==> config.mk <==
export PLATFORM = ihp-sg13g2
export DESIGN_NAME = tqvp_bus_initiator
export DESIGN_NICKNAME = d
export VERILOG_FILES = /design/src/rtl/tqvp_bus_pkg.sv /design/src/rtl/tqvp_bus_initiator.sv
export SDC_FILE = /design/constraint.sdc
export NUM_CORES = 1
export LEC_CHECK = 0
export ABC_AREA = 1
export ABC_CLOCK_PERIOD_IN_PS = 2700
export BUFFER_PORTS_ARGS = -buffer_cell sg13g2_buf_2
export CAP_MARGIN = 20
export CELL_PAD_IN_SITES_DETAIL_PLACEMENT = 0
export CELL_PAD_IN_SITES_GLOBAL_PLACEMENT = 2
export CORE_ASPECT_RATIO = 1.75
export CORE_MARGIN = 25
export CORE_UTILIZATION = 32
export CTS_CLUSTER_SIZE = 4
export DETAILED_ROUTE_END_ITERATION = 16
export GPL_ROUTABILITY_DRIVEN = 0
export PLACE_DENSITY_LB_ADDON = 0.2
export SLEW_MARGIN = 5
export SYNTH_ARGS = -nofsm -noshare
export SYNTH_HDL_FRONTEND = slang
export SYNTH_SLANG_ARGS = --single-unit
export TNS_END_PERCENT = 5
==> constraint.sdc <==
create_clock -name clk -period 2.7 [get_ports clk]
set_input_delay 0.54 -clock clk [delete_from_list [all_inputs] [get_ports clk]]
set_output_delay 0.54 -clock clk [all_outputs]
set_load 0.02 [all_outputs]
==> src/rtl/tqvp_bus_pkg.sv <==
// tqvp_bus_pkg: shared size/strobe encodings, initiator FSM states and the size-mask helper
package tqvp_bus_pkg;
  localparam logic [1:0] SZ_BYTE = 2'b00;
  localparam logic [1:0] SZ_HALF = 2'b01;
  localparam logic [1:0] SZ_WORD = 2'b10;
  localparam logic [1:0] SZ_NONE = 2'b11;
  typedef enum logic [1:0] {IDLE, ACCESS, RESP} state_t;
  function automatic logic [31:0] size_mask(input logic [1:0] sz, input logic [31:0] d);
    return sz == SZ_BYTE ? {24'd0, d[7:0]} :
           sz == SZ_HALF ? {16'd0, d[15:0]} :
           sz == SZ_WORD ? d : 32'd0;
  endfunction
endpackage

==> src/rtl/tqvp_bus_initiator.sv <==
// tqvp_bus_initiator: valid/ready host for the tqvp peripheral register bus with per-access timeout
module tqvp_bus_initiator
  import tqvp_bus_pkg::*;
#(
  parameter int TIMEOUT = 16
) (
  input  logic        clk,
  input  logic        rst,
  input  logic        req_valid,
  output logic        req_ready,
  input  logic        req_write,
  input  logic [1:0]  req_size,
  input  logic [5:0]  req_addr,
  input  logic [31:0] req_wdata,
  output logic        rsp_valid,
  input  logic        rsp_ready,
  output logic [31:0] rsp_rdata,
  output logic        rsp_err,
  output logic [5:0]  bus_address,
  output logic [31:0] bus_wdata,
  output logic [1:0]  bus_write_n,
  output logic [1:0]  bus_read_n,
  input  logic [31:0] bus_rdata,
  input  logic        bus_ready
);
  localparam logic [7:0] TO = 8'(TIMEOUT);
  state_t      state, state_nxt;
  logic [7:0]  timer, timer_nxt;
  logic        wr, wr_nxt;
  logic [1:0]  sz, sz_nxt, write_n_nxt, read_n_nxt;
  logic [5:0]  addr_nxt;
  logic [31:0] wdata_nxt, rdata_nxt;
  logic        valid_nxt, err_nxt;
  assign req_ready = state == IDLE;
  always_comb begin
    state_nxt   = state;
    timer_nxt   = timer;
    wr_nxt      = wr;
    sz_nxt      = sz;
    addr_nxt    = bus_address;
    wdata_nxt   = bus_wdata;
    write_n_nxt = SZ_NONE;
    read_n_nxt  = SZ_NONE;
    valid_nxt   = rsp_valid;
    err_nxt     = rsp_err;
    rdata_nxt   = rsp_rdata;
    case (state)
      IDLE: if (req_valid) begin
        wr_nxt = req_write;
        sz_nxt = req_size;
        timer_nxt = 8'd0;
        if (req_size == SZ_NONE) begin
          state_nxt = RESP;
          valid_nxt = 1'b1;
          err_nxt   = 1'b1;
          rdata_nxt = 32'd0;
        end else begin
          state_nxt   = ACCESS;
          addr_nxt    = req_addr;
          wdata_nxt   = size_mask(req_size, req_wdata);
          write_n_nxt = req_write ? req_size : SZ_NONE;
          read_n_nxt  = req_write ? SZ_NONE : req_size;
        end
      end
      ACCESS: if (bus_ready || timer + 8'd1 == TO) begin
        // a late data_ready still beats the timeout in the same cycle
        state_nxt = RESP;
        valid_nxt = 1'b1;
        err_nxt   = !bus_ready;
        rdata_nxt = bus_ready && !wr ? size_mask(sz, bus_rdata) : 32'd0;
      end else begin
        timer_nxt   = timer + 8'd1;
        write_n_nxt = bus_write_n;
        read_n_nxt  = bus_read_n;
      end
      RESP: if (rsp_ready) begin
        state_nxt = IDLE;
        valid_nxt = 1'b0;
      end
      default: state_nxt = IDLE;
    endcase
  end
  always_ff @(posedge clk or posedge rst) begin
    if (rst) begin
      state       <= IDLE;
      timer       <= 8'd0;
      wr          <= 1'b0;
      sz          <= SZ_NONE;
      bus_address <= 6'd0;
      bus_wdata   <= 32'd0;
      bus_write_n <= SZ_NONE;
      bus_read_n  <= SZ_NONE;
      rsp_valid   <= 1'b0;
      rsp_err     <= 1'b0;
      rsp_rdata   <= 32'd0;
    end else begin
      state       <= state_nxt;
      timer       <= timer_nxt;
      wr          <= wr_nxt;
      sz          <= sz_nxt;
      bus_address <= addr_nxt;
      bus_wdata   <= wdata_nxt;
      bus_write_n <= write_n_nxt;
      bus_read_n  <= read_n_nxt;
      rsp_valid   <= valid_nxt;
      rsp_err     <= err_nxt;
      rsp_rdata   <= rdata_nxt;
    end
  end
endmodule

======== After elaboration in Yosys (flattened, before gate mapping) ========
Cells that the tools add are included.
word-level totals
  register bits ........................... 89
  input port bits ......................... 78
  output and inout bits ................... 77
  word-level logic and storage cells ...... 76
cells by class
  add/subtract/negate cells ............... 1
  equality and inequality tests ........... 13
  muxes and demuxes ....................... 35
  bitwise gates (word level) .............. 1
  reductions and logical operators ........ 15
operators with widths
  cell                                                                      number
  32-bit 2-to-1 mux                                                         10
  32-bit case mux with 2 select lines                                       1
  2-bit 2-to-1 mux                                                          11
  8-bit 2-to-1 mux                                                          2
  8-bit case mux with 2 select lines                                        1
  3-bit AND reduction                                                       3
  8-bit by 1-bit adder with 8-bit output (second input constant)            1
  2-bit == test (second input constant)                                     4
  8-bit by 5-bit == test with 1-bit output (second input constant)          1
  2-bit inequality test (second input constant)                             4
  2-bit case mux with 2 select lines                                        2
  2-bit by 1-bit == test with 1-bit output (second input constant)          3
  2-bit zero test                                                           3
  2-bit case mux with 3 select lines                                        1
  1-bit 2-to-1 mux                                                          5
  5-bit AND reduction                                                       1
  4-bit AND reduction                                                       1
  1-bit case mux with 3 select lines                                        1
  3-bit nonzero test                                                        1
  1-bit zero test                                                           2
  2-bit by 1-bit inequality test with 1-bit output (second input constant)  1
  1-bit case mux with 2 select lines                                        1
  2-bit AND reduction                                                       1
  2-bit nonzero test                                                        1
  other kinds (3)                                                           3

======== Longest topological paths before layout ========
Gate-level depths: netlist (run 1).
  depth after elaboration ................. 7
  depth in mapped cells ................... 10
  mapped depth without buffers ............ 9

======== Worst setup path before layout (run 1) ========
OpenSTA, ideal clock, no wires.
  kind .................................... input -> register
  start point ............................. input req_valid
  end point ............................... register bus_address[0]
  library setup time ...................... 0.122 ns
  arrival ................................. 1.246 ns
  path slack .............................. 1.332 ns
  stages on the path ...................... 6
  path buffers ............................ 1
  path through ............................ nand2_2 -> inv_2 -> nand2_1 -> nand2_2 -> buf_2 -> mux2_1
on the way
  word-level cells in the longest chain between the ends .. 1
ends and longest elaborated chain
  item                                  RTL line                   RTL
  start: declaration                    tqvp_bus_initiator.sv:9    input logic req_valid,
  3-bit AND reduction (no source line)  --
  end signal: assignment                tqvp_bus_initiator.sv:101  bus_address <= addr_nxt;
  end: declaration                      tqvp_bus_initiator.sv:19   output logic [5:0] bus_address,
No other way between the ends.
A chain may end at the register's enable or synchronous reset.

======== Worst setup path in the final report (run 1) ========
  start point ............................. register timer[1]
  end point ............................... register rsp_rdata[6]
on the way
  word-level cells in the longest chain between the ends .. 5
ends and longest elaborated chain
  item                                      RTL line                   RTL
  start: declaration                        tqvp_bus_initiator.sv:28   logic [7:0] timer, timer_nxt;
  start signal: assignment                  tqvp_bus_initiator.sv:98   timer <= timer_nxt;
  8-bit by 1-bit adder with 8-bit output    tqvp_bus_initiator.sv:65   ACCESS: if (bus_ready || timer + 8'd1 == TO) begin
  8-bit by 5-bit == test with 1-bit output  tqvp_bus_initiator.sv:65
  1-bit logical OR                          tqvp_bus_initiator.sv:65
  2-bit inequality test (no source line)    --
  4-bit AND reduction (no source line)      --
  end signal: assignment                    tqvp_bus_initiator.sv:107  rsp_rdata <= rdata_nxt;
  end: declaration                          tqvp_bus_initiator.sv:17   output logic [31:0] rsp_rdata,
No other way between the ends.

==> reports/metrics.cfg, run 1 <==
[clocking]
cts_setup_buffers = 0
clock_sinks = 89
clk_latency_ns = 0.30
clk_path_buf_depth = 2
cts_tree = built
holdBufCountCts = 0
cts_made_buffers = 17
clk_pin_slew_worst_paths_ns = 0.03
cts-htree-levels = 4
ctsRootBufferMaster = buf_8
ctsResizeCount = 0

[finish]
syn2layout_area_growth_pct = 32.6
seq_area_um2 = 4360
num_antenna_cells = 0
fillers = 1332
multi_input_area_um2 = 2230
nets = 668
drive_above_1_share = 0.350

[timing]
fin_tns_setup_ns = 0
rsz0062_at_grt = no
hold_viol = 0
clock.fmax_mhz = 572
fin_crit_ns = 1.75
setup_viol = 0
drv_fanout = 1
fin_crit_sh = 0.648
tightest_slew_ns = 0.415
drv_slew = 0
clock-skew-final_ns = 0.00961
slew_headroom = 0.835

[status]
violations = fanout limit
status = finished, violations left

[grt]
antenna_found_initial = 0
grt_max_degree = 17
metal4_usage = 0
grtUsagemetal3 = 0.109
grt_usage = 0.0596
grt_first_pass_wirelength_mm = 25.3
top_usage_layer = Metal2
grt_use_metal2 = 0.131
grt-ovfl-total = 0
grt_pass1_vias = 3445

[yosys]
synth_comb_area_leader = simple AND/OR/NAND/NOR gates
synth_nets = 475
synth.area.mux_share = 0.0364
netlist_area_um2 = 6990
synth_compound_gate_area_share = 0.0514
synth_simple_gate_area_frac = 0.231
ys_seq_area_frac = 0.624
synth_xor_xnor_area_share = 0
postSynthAreaPerCell_um2 = 17.6
yosysWarnings = 1
synthCells = 397
synth_cell_type_count = 22
yosys_register_bits = 89

[floorplanning]
taps = 0
initial_core_util = 0.327
io_pins = 155
die_area_um2 = 39700
die_w_um = 162
core-area_um2 = 21400
die_y_um = 245
rows = 51

[power]
fin_total_pwr_uw = 5080
p_sw_frac = 0.255
combPwrFrac = 0.232
leakagePower_uw = 0.810
vdd_drop_max_v = 0.00570
netSwitchingPower_uw = 1290
powerDensity_nw_per_um2 = 548
p_int_uw = 3780
p_seq_frac = 0.512
p_clk_frac = 0.256

[drt]
num_vias = 3154
wl_per_cell_um = 28.8
drt_iter0_drc = 103
drc_errors = 0
dr.pass1.iters = 4
drt-total-wl_mm = 17.1
viasPerCell = 5.30
ant_nets = 0

[worst_hold_path]
hold_class = reg2reg

[critical_path]
worst_path_max_delay_cell = buf_1
max_stage_delay_ns = 0.23
arrival_ns = 1.93
cp_max_fo = 8
worst-path-buf-inv = 2
cp-start-kind = flop
required_ns = 2.88
crit_chain = nand3_1 -> nor3_2 -> nand3_1 -> nand2_1 -> nand3_1 -> nand2_2 -> nand2_2 -> buf_1 -> buf_1 -> nand2_2 -> nand2_1
crit_family = simple AND/OR/NAND/NOR gates
setup.worst_path.class = reg2reg
cp-end-kind = flop

[placed_design]
portBuffers = 154
hpwlAfterDp_mm = 14.2

[flow_run]
maxCapViolations = 0

-- cell usage in the layout, fill, tap and decap left out, drive strengths merged --
| cell | synthesis | layout |
|---|---|---|
| nor2 | 14 | 14 |
| o21ai | 34 | 34 |
| nor2b | 1 | 1 |
| inv | 48 | 55 |
| buf | 11 | 202 |
| dfrbpq | 89 | 89 |
| mux2 | 14 | 14 |
| nand2 | 153 | 153 |
| nand3 | 17 | 17 |
| nor3 | 5 | 5 |
| or2 | 1 | 1 |
| a21oi | 5 | 5 |
| nand4 | 2 | 2 |
| nand2b | 1 | 1 |
| nor4 | 2 | 2 |
-- layer usage --
metal / vias up / wire length (um) / share of wire
Metal5: - / 0 / 0
Metal2: 1409 / 7820 / 0.46
Metal3: 36 / 9130 / 0.53
Metal1: 1709 / - / -
Metal4: 0 / 156 / 0.0091
-- cell families (layout without fill, tap and decap cells) --
logic type	after synthesis	count (layout)
buffers and inverters	59	257
muxes	14	14
AOI/OAI and AO/OA	39	39
DFF	89	89
and+or+nand+nor	196	196
-- power groups by stage --
stage / Clock [uW] / Combinational (uW) / Sequential, uW
global placement: 0 / 1190 / 2610
finish: 1300 / 1180 / 2600
detailed placement: 0 / 1210 / 2620
CTS: 1330 / 1200 / 2610
global route: 1390 / 1300 / 2640
floorplan: 0 / 484 / 2820
-- area by class of cell --
| class | instances | area share |
|---|---|---|
| sequential | 89 | 0.471 |
| inverter | 48 | 0.0284 |
| clock inverter | 7 | 0.00411 |
| timing repair buffer | 185 | 0.175 |
| multi-input combinational | 249 | 0.241 |
| clock buffer | 17 | 0.0809 |
-- state kept, by name, summed over array words and instances (netlist names) --
name         count
bus_wdata       32
rsp_rdata       32
timer            8
bus_address      6
bus_read_n       2
bus_write_n      2
state            2
sz               2
rsp_err          1
rsp_valid        1
wr               1
-- worst register-to-register path: cells and delay by family, from the launching register on --
kind | cells | stage delay (ns)
simple gates | 9 | 0.99
flops | 1 | 0.21
buf+inv | 2 | 0.42
-- worst paths after layout --
kind / start / end / slack [ns] / depth (start not counted)
setup / recovery: timer[1]$_DFFE_PP0P_ / rsp_rdata[6]$_DFFE_PP0P_ / 0.95 / 11
hold / removal: rsp_rdata[23]$_DFFE_PP0P_ / rsp_rdata[23]$_DFFE_PP0P_ / 0.29 / 2
setup reg to reg: timer[1]$_DFFE_PP0P_ / rsp_rdata[6]$_DFFE_PP0P_ / 0.95 / 11
hold reg to reg: rsp_rdata[23]$_DFFE_PP0P_ / rsp_rdata[23]$_DFFE_PP0P_ / 0.29 / 2
max in group asynchronous: rst / bus_address[2]$_DFFE_PP0P_ / 1.55 / 4
min in group asynchronous: rst / bus_wdata[1]$_DFFE_PP0P_ / 0.60 / 2
-- per-stage QoR --
stage          area (um2)  utilization  instances  hold slack (ns)  setup WS, ns
2_1_floorplan        6990            -        397            0.269         0.414
3_3_place_gp         8480        0.397        571            0.277          1.01
3_5_place_dp         8480        0.397        571            0.280         0.956
4_1_cts              9260        0.433        595            0.290         0.938
5_1_grt              9260        0.433        595            0.299         0.713
6_report             9260        0.433        595            0.286         0.951
-- Yosys cell counts (all sizes together) --
library cell,n,share of area
nand2,153,0.18
dfrbpq,89,0.62
inv,48,0.038
o21ai,34,0.044
nand3,17,0.022
mux2,14,0.036
nor2,14,0.015
buf,11,0.019
a21oi,5,0.0073
nor3,5,0.0075
nand4,2,0.0031
nor4,2,0.0047
nand2b,1,0.0013
nor2b,1,0.0013
or2,1,0.0013
Note: power is estimated with default switching activity, not from simulation.
==> run 2, diff against run 1 <==
--- a/config.mk
+++ b/config.mk
@@ -6,14 +6,14 @@
 export NUM_CORES = 1
 export LEC_CHECK = 0
 export ABC_AREA = 1
-export ABC_CLOCK_PERIOD_IN_PS = 2700
+export ABC_CLOCK_PERIOD_IN_PS = 1590
 export BUFFER_PORTS_ARGS = -buffer_cell sg13g2_buf_2
 export CAP_MARGIN = 20
 export CELL_PAD_IN_SITES_DETAIL_PLACEMENT = 0
 export CELL_PAD_IN_SITES_GLOBAL_PLACEMENT = 2
 export CORE_ASPECT_RATIO = 1.75
 export CORE_MARGIN = 25
-export CORE_UTILIZATION = 32
+export CORE_UTILIZATION = 29
 export CTS_CLUSTER_SIZE = 4
 export DETAILED_ROUTE_END_ITERATION = 16
 export GPL_ROUTABILITY_DRIVEN = 0
==> constraint.sdc (replaced) <==
create_clock -name clk -period 1.59 [get_ports clk]
set_input_delay 0.318 -clock clk [delete_from_list [all_inputs] [get_ports clk]]
set_output_delay 0.318 -clock clk [all_outputs]
set_load 0.02 [all_outputs]
==> reports/metrics.cfg, run 2 (synthesis results as in run 1) <==
[floorplanning]
core-area_um2 = 23400  ; +9.3%
io_pins = 155  ; unchanged
rows = 53  ; +3.9%
die_y_um = 255  ; +4.0%
die_area_um2 = 42700  ; +7.6%
initial_core_util = 0.299  ; -0.0279
die_w_um = 167  ; +3.5%
taps = 0  ; unchanged

[timing]
slew_headroom = 0.821  ; -0.0140
clock.fmax_mhz = 710  ; +24%
fin_crit_ns = 1.41  ; -0.342 ns
hold_viol = 0  ; unchanged
drv_slew = 0  ; unchanged
clock-skew-final_ns = 0.00239  ; -0.00722 ns
fin_tns_setup_ns = 0  ; unchanged
drv_fanout = 1  ; unchanged
rsz0062_at_grt = no
fin_crit_sh = 0.885  ; +0.237
setup_slack_ns = 0.182  ; -0.768 ns
tightest_slew_ns = 0.450  ; +0.0350 ns
setup_viol = 0  ; unchanged

[critical_path]
arrival_ns = 1.58  ; -0.35 ns
cp-start-kind = flop
r2r_start = timer[0]$_DFFE_PP0P_
cp_common_cell = nand2_2
crit_chain = nand3_1 -> inv_1 -> nand2_1 -> nor4_2 -> nand3_1 -> nand2_2 -> nand2_2 -> buf_4 -> nand2_2 -> nand2_1
setup.worst_path.class = reg2reg
r2r.worst_path.cells = 10  ; -1
worst-path-buf-inv = 2  ; unchanged
worst_path_max_delay_cell = dfrbpq_1
crit_family = simple AND/OR/NAND/NOR gates
r2r_end = rsp_rdata[15]$_DFFE_PP0P_
required_ns = 1.77  ; -1.11 ns
max_stage_delay_ns = 0.22  ; about the same
ff2ff_setup_slack_ns = 0.18  ; -0.77 ns
cp_max_fo = 8  ; unchanged
cp-end-kind = flop

[status]
status = finished, violations left
violations = fanout limit

[placed_design]
place_ws_ns = 0.130  ; -0.826 ns
portBuffers = 154  ; unchanged
hpwlAfterDp_mm = 14.3  ; +0.71%

[flow_run]
maxCapViolations = 0  ; unchanged

[clocking]
clk_path_buf_depth = 2  ; unchanged
clk_pin_slew_worst_paths_ns = 0.03  ; about the same
cts-htree-levels = 4  ; unchanged
cts_made_buffers = 17  ; unchanged
clk_latency_ns = 0.29  ; about the same
cts_setup_buffers = 0  ; unchanged
ctsRootBufferMaster = buf_8
clock_sinks = 89  ; unchanged
cts_tree = built

[grt]
grt_max_degree = 17  ; unchanged
grt_first_pass_wirelength_mm = 25.4  ; +0.17%
antenna_found_initial = 0  ; unchanged
grt_usage = 0.0551  ; -0.00454
grt-ovfl-total = 0  ; unchanged
grt_pass1_vias = 3525  ; +2.3%

[drt]
num_vias = 3153  ; -0.032%
wl_metal4_um = 35  ; -78%
routed.top_layer = Metal4
ant_nets = 0  ; unchanged
viasPerCell = 5.23  ; -1.4%
drc_errors = 0  ; unchanged
dr.pass1.iters = 4  ; unchanged
wirelength_metal2_mm = 7.89  ; +0.95%
metal3WireLength_mm = 9.17  ; +0.35%
drt_iter0_drc = 93  ; -9.7%
wl_per_cell_um = 28.3  ; -1.4%
drt-total-wl_mm = 17.1  ; about the same

[finish]
final_common_cell = buf_2
num_antenna_cells = 0  ; unchanged
syn2layout_area_growth_pct = 34.9
top_regs = bus_wdata (32), rsp_rdata (32), timer (8)
drive_above_1_share = 0.367  ; +0.0169
final_cell_mix = buf_2 (158), nand2_1 (120), dfrbpq_1 (89)
nets = 676  ; +1.2%

[power]
powerDensity_nw_per_um2 = 927  ; +69%
vdd_drop_max_v = 0.0105  ; +85%
leakagePower_uw = 0.924  ; +14%
p_clk_frac = 0.254  ; -0.002
p_sw_frac = 0.254  ; -0.000554
netSwitchingPower_uw = 2220  ; +72%
p_seq_frac = 0.505  ; -0.007
combPwrFrac = 0.241  ; +0.009
p_int_uw = 6510  ; +72%

[worst_hold_path]
holdPathEnd = rsp_rdata[11]$_DFFE_PP0P_
worstHoldStart = bus_rdata[11]
hold_depth = 3  ; +1
hold_class = in2reg

[run 2: worst min-delay path: stages]
cell,delay (ns)
buf_2,0.06
nand2_1,0.03
nand2_1,0.04
[run 2: area by class of cell]
| class | instances | area [um2] |
|---|---|---|
| clock inverter | 7 | 38.1 |
| clock buffer | 17 | 749 |
| inverter | 48 | 265 |
| fill | 1498 | 13900 |
| multi-input combinational | 249 | 2240 |
| timing repair buffer | 193 | 1770 |
| sequential | 89 | 4360 |
[run 2: routing by layer]
metal | track usage | up-vias
Metal4 | 0 | 0
Metal3 | 0.102 | 14
Metal5 | 0 | -
Metal1 | - | 1730
Metal2 | 0.119 | 1409
[run 2: how the worst max path moves through the flow]
stage,from,depth (start not counted),end
finish,timer[0]$_DFFE_PP0P_,10,rsp_rdata[15]$_DFFE_PP0P_
global route,timer[0]$_DFFE_PP0P_,10,rsp_rdata[9]$_DFFE_PP0P_
detailed placement,timer[0]$_DFFE_PP0P_,10,timer[5]$_DFFE_PP0P_
global placement,timer[0]$_DFFE_PP0P_,10,timer[6]$_DFFE_PP0P_
floorplan,rst,1,bus_address[0]$_DFFE_PP0P_
CTS,timer[0]$_DFFE_PP0P_,10,timer[5]$_DFFE_PP0P_
[run 2: per-stage QoR]
stage / cells / hold WS, ns / utilization / instance area, um2 / total power, uW
finish: 603 / 0.191 / 0.403 / 9420 / 8730
floorplan: 397 / 0.269 / - / 6990 / 5600
global placement: 579 / 0.275 / 0.369 / 8620 / 6590
global route: 603 / 0.171 / 0.403 / 9420 / 9150
CTS: 603 / 0.169 / 0.403 / 9410 / 8850
detailed placement: 579 / 0.280 / 0.369 / 8620 / 6610
[run 2: what timing repair did]
| item | in CTS | in global routing |
|---|---|---|
| setup endpoints to repair | 0 | 32 |
| hold buffers | 0 | 0 |
| resized for setup | 0 | 3 |
[run 2: power groups by stage]
stage          clock (uW)  sequential [uW]  combinational [uW]
4_1_cts              2260             4430                2160
3_3_place_gp            0             4440                2150
2_1_floorplan           0             4780                 821
6_report             2220             4410                2100
3_5_place_dp            0             4450                2160
5_1_grt              2350             4480                2320
==> run 3, diff against run 2 <==
--- a/config.mk
+++ b/config.mk
@@ -6,18 +6,18 @@
 export NUM_CORES = 1
 export LEC_CHECK = 0
 export ABC_AREA = 1
-export ABC_CLOCK_PERIOD_IN_PS = 1590
+export ABC_CLOCK_PERIOD_IN_PS = 1700
 export BUFFER_PORTS_ARGS = -buffer_cell sg13g2_buf_2
 export CAP_MARGIN = 20
 export CELL_PAD_IN_SITES_DETAIL_PLACEMENT = 0
 export CELL_PAD_IN_SITES_GLOBAL_PLACEMENT = 2
 export CORE_ASPECT_RATIO = 1.75
 export CORE_MARGIN = 25
-export CORE_UTILIZATION = 29
+export CORE_UTILIZATION = 34
 export CTS_CLUSTER_SIZE = 4
 export DETAILED_ROUTE_END_ITERATION = 16
 export GPL_ROUTABILITY_DRIVEN = 0
-export PLACE_DENSITY_LB_ADDON = 0.2
+export PLACE_DENSITY = 0.93
 export SLEW_MARGIN = 5
 export SYNTH_ARGS = -nofsm -noshare
 export SYNTH_HDL_FRONTEND = slang
==> constraint.sdc (replaced) <==
create_clock -name clk -period 1.7 [get_ports clk]
set_input_delay 0.34 -clock clk [delete_from_list [all_inputs] [get_ports clk]]
set_output_delay 0.34 -clock clk [all_outputs]
set_load 0.02 [all_outputs]
==> reports/metrics.cfg, run 3 (synthesis results as in run 1) <==
[critical_path]
cp-start-kind = flop
arrival_ns = 1.72  ; +0.14 ns
worst_path_max_delay_cell = dfrbpq_1
max_stage_delay_ns = 0.22  ; about the same
critical_path.startpoint = timer[0]$_DFFE_PP0P_
r2r_start = timer[0]$_DFFE_PP0P_
required_ns = 1.88  ; +0.11 ns
cp_max_fo = 8  ; unchanged
setup.worst_path.class = reg2reg
crit_chain = nand3_1 -> nor3_2 -> nand3_1 -> nand2_1 -> nand3_1 -> nand2_2 -> nand2_2 -> buf_1 -> nand2_2 -> nand2_1
cp-end-kind = flop

[worst_hold_path]
worstHoldStart = bus_rdata[5]
hold_class = in2reg

[finish]
num_antenna_cells = 0  ; unchanged
final_util = 0.468  ; +0.0644
seq_area_um2 = 4360  ; unchanged
final_common_cell = buf_2
multi_input_area_um2 = 2230  ; -0.65%
top_regs = bus_wdata (32), rsp_rdata (32), timer (8)
nets = 673  ; -0.44%
fillers = 1194  ; -20%
syn2layout_area_growth_pct = 33.3
drive_above_1_share = 0.358  ; -0.00817
design_area_um2 = 9310  ; -1.2%
final_cell_mix = buf_2 (161), nand2_1 (121), dfrbpq_1 (89)

[placed_design]
portBuffers = 154  ; unchanged
place_ws_ns = 0.162  ; +0.0321 ns
place_area_um2 = 8530  ; -1.1%
hpwlAfterDp_mm = 14.6  ; +1.5%

[timing]
rsz0062_at_grt = no
clock-skew-final_ns = 0.00925  ; +0.00685 ns
setup_slack_ns = 0.163  ; -0.0194 ns
fin_crit_ns = 1.54  ; +0.129 ns
hold_viol = 0  ; unchanged
drv_slew = 0  ; unchanged
tightest_slew_ns = 0.460  ; +0.0106 ns
setup_viol = 0  ; unchanged
fin_tns_setup_ns = 0  ; unchanged
drv_fanout = 1  ; unchanged
clock.fmax_mhz = 651  ; -8.4%
slew_headroom = 0.816  ; -0.00424
whs_ns = 0.208  ; +0.0169 ns
fin_crit_sh = 0.904  ; +0.0189

[drt]
metal3WireLength_mm = 8.47  ; -7.6%
drt-total-wl_mm = 17.3  ; +1.1%
dr.pass1.iters = 4  ; unchanged
num_vias = 3092  ; -1.9%
ant_nets = 0  ; unchanged
wirelength_metal2_mm = 8.72  ; +10%
wl_metal4_um = 92  ; +160%
viasPerCell = 5.15  ; -1.4%
drt_iter0_drc = 182  ; +96%
drc_errors = 0  ; unchanged
wl_per_cell_um = 28.8  ; +1.6%

[grt]
grt_first_pass_wirelength_mm = 25.5  ; +0.32%
grt-ovfl-total = 0  ; unchanged
antenna_found_initial = 0  ; unchanged
grt_pass1_vias = 3437  ; -2.5%
grt_usage = 0.0630  ; +0.00796
grt_max_degree = 17  ; unchanged

[floorplanning]
rows = 49  ; -7.5%
taps = 0  ; unchanged
io_pins = 155  ; unchanged
die_w_um = 158  ; -5.4%
die_y_um = 240  ; -6.1%
die_area_um2 = 37900  ; -11%
initial_core_util = 0.351  ; +0.0518
core-area_um2 = 19900  ; -15%

[power]
leakagePower_uw = 0.721  ; -22%
vdd_drop_max_v = 0.0128  ; +22%
powerDensity_nw_per_um2 = 870  ; -6.1%

[clocking]
cts-htree-levels = 4  ; unchanged
clk_path_buf_depth = 2  ; unchanged
holdBufCountCts = 0  ; unchanged
clk_latency_ns = 0.30  ; about the same
cts_tree = built
clock_sinks = 89  ; unchanged
cts_setup_buffers = 0  ; unchanged
clk_pin_slew_worst_paths_ns = 0.03  ; about the same
ctsRootBufferMaster = buf_8
ctsResizeCount = 0  ; unchanged
cts_made_buffers = 17  ; unchanged

[flow_run]
maxCapViolations = 0  ; unchanged

[status]
violations = fanout limit
status = finished, violations left

## run 3: metal layers
| layer | part of all wire | vias up | track usage |
|---|---|---|---|
| Metal5 | 0 | - | 0 |
| Metal2 | 0.50 | 1353 | 0.148 |
| Metal4 | 0.0053 | 0 | 0.000587 |
| Metal3 | 0.49 | 18 | 0.107 |
| Metal1 | - | 1721 | - |
## run 3: where the power goes
group | internal (uW) | switching [uW]
clock | 1420 | 650
combinational | 747 | 1160
sequential | 3860 | 275
total | 6020 | 2080
## run 3: path summary, 6_finish.rpt
kind,to,slack (ns),depth (start not counted)
min reg2reg,rsp_valid$_DFFE_PP0P_,0.28,2
max in group asynchronous,timer[7]$_DFFE_PP0P_,0.93,4
max,rsp_rdata[8]$_DFFE_PP0P_,0.16,10
min in group asynchronous,rsp_rdata[18]$_DFFE_PP0P_,0.32,2
min,rsp_rdata[5]$_DFFE_PP0P_,0.21,3
max reg2reg,rsp_rdata[8]$_DFFE_PP0P_,0.16,10
## run 3: through the flow
step           power (uW)  instances
3_3_place_gp         6060        576
6_report             8110        600
3_5_place_dp         6110        576
2_1_floorplan        5240        397
4_1_cts              8210        600
5_1_grt              8470        600
## run 3: critical path, delay by kind of cell, from the launching register on
family                 cells  cell delay, ns
buffers and inverters      1            0.22
AND/OR/NAND/NOR            9            0.99
flip-flops                 1            0.22
## run 3: cell type report
| type | instances | share of cell area |
|---|---|---|
| inverter | 48 | 0.0284 |
| clock inverter | 7 | 0.00409 |
| timing repair buffer | 190 | 0.179 |
| multi-input combinational | 249 | 0.239 |
| sequential | 89 | 0.468 |
| clock buffer | 17 | 0.0805 |
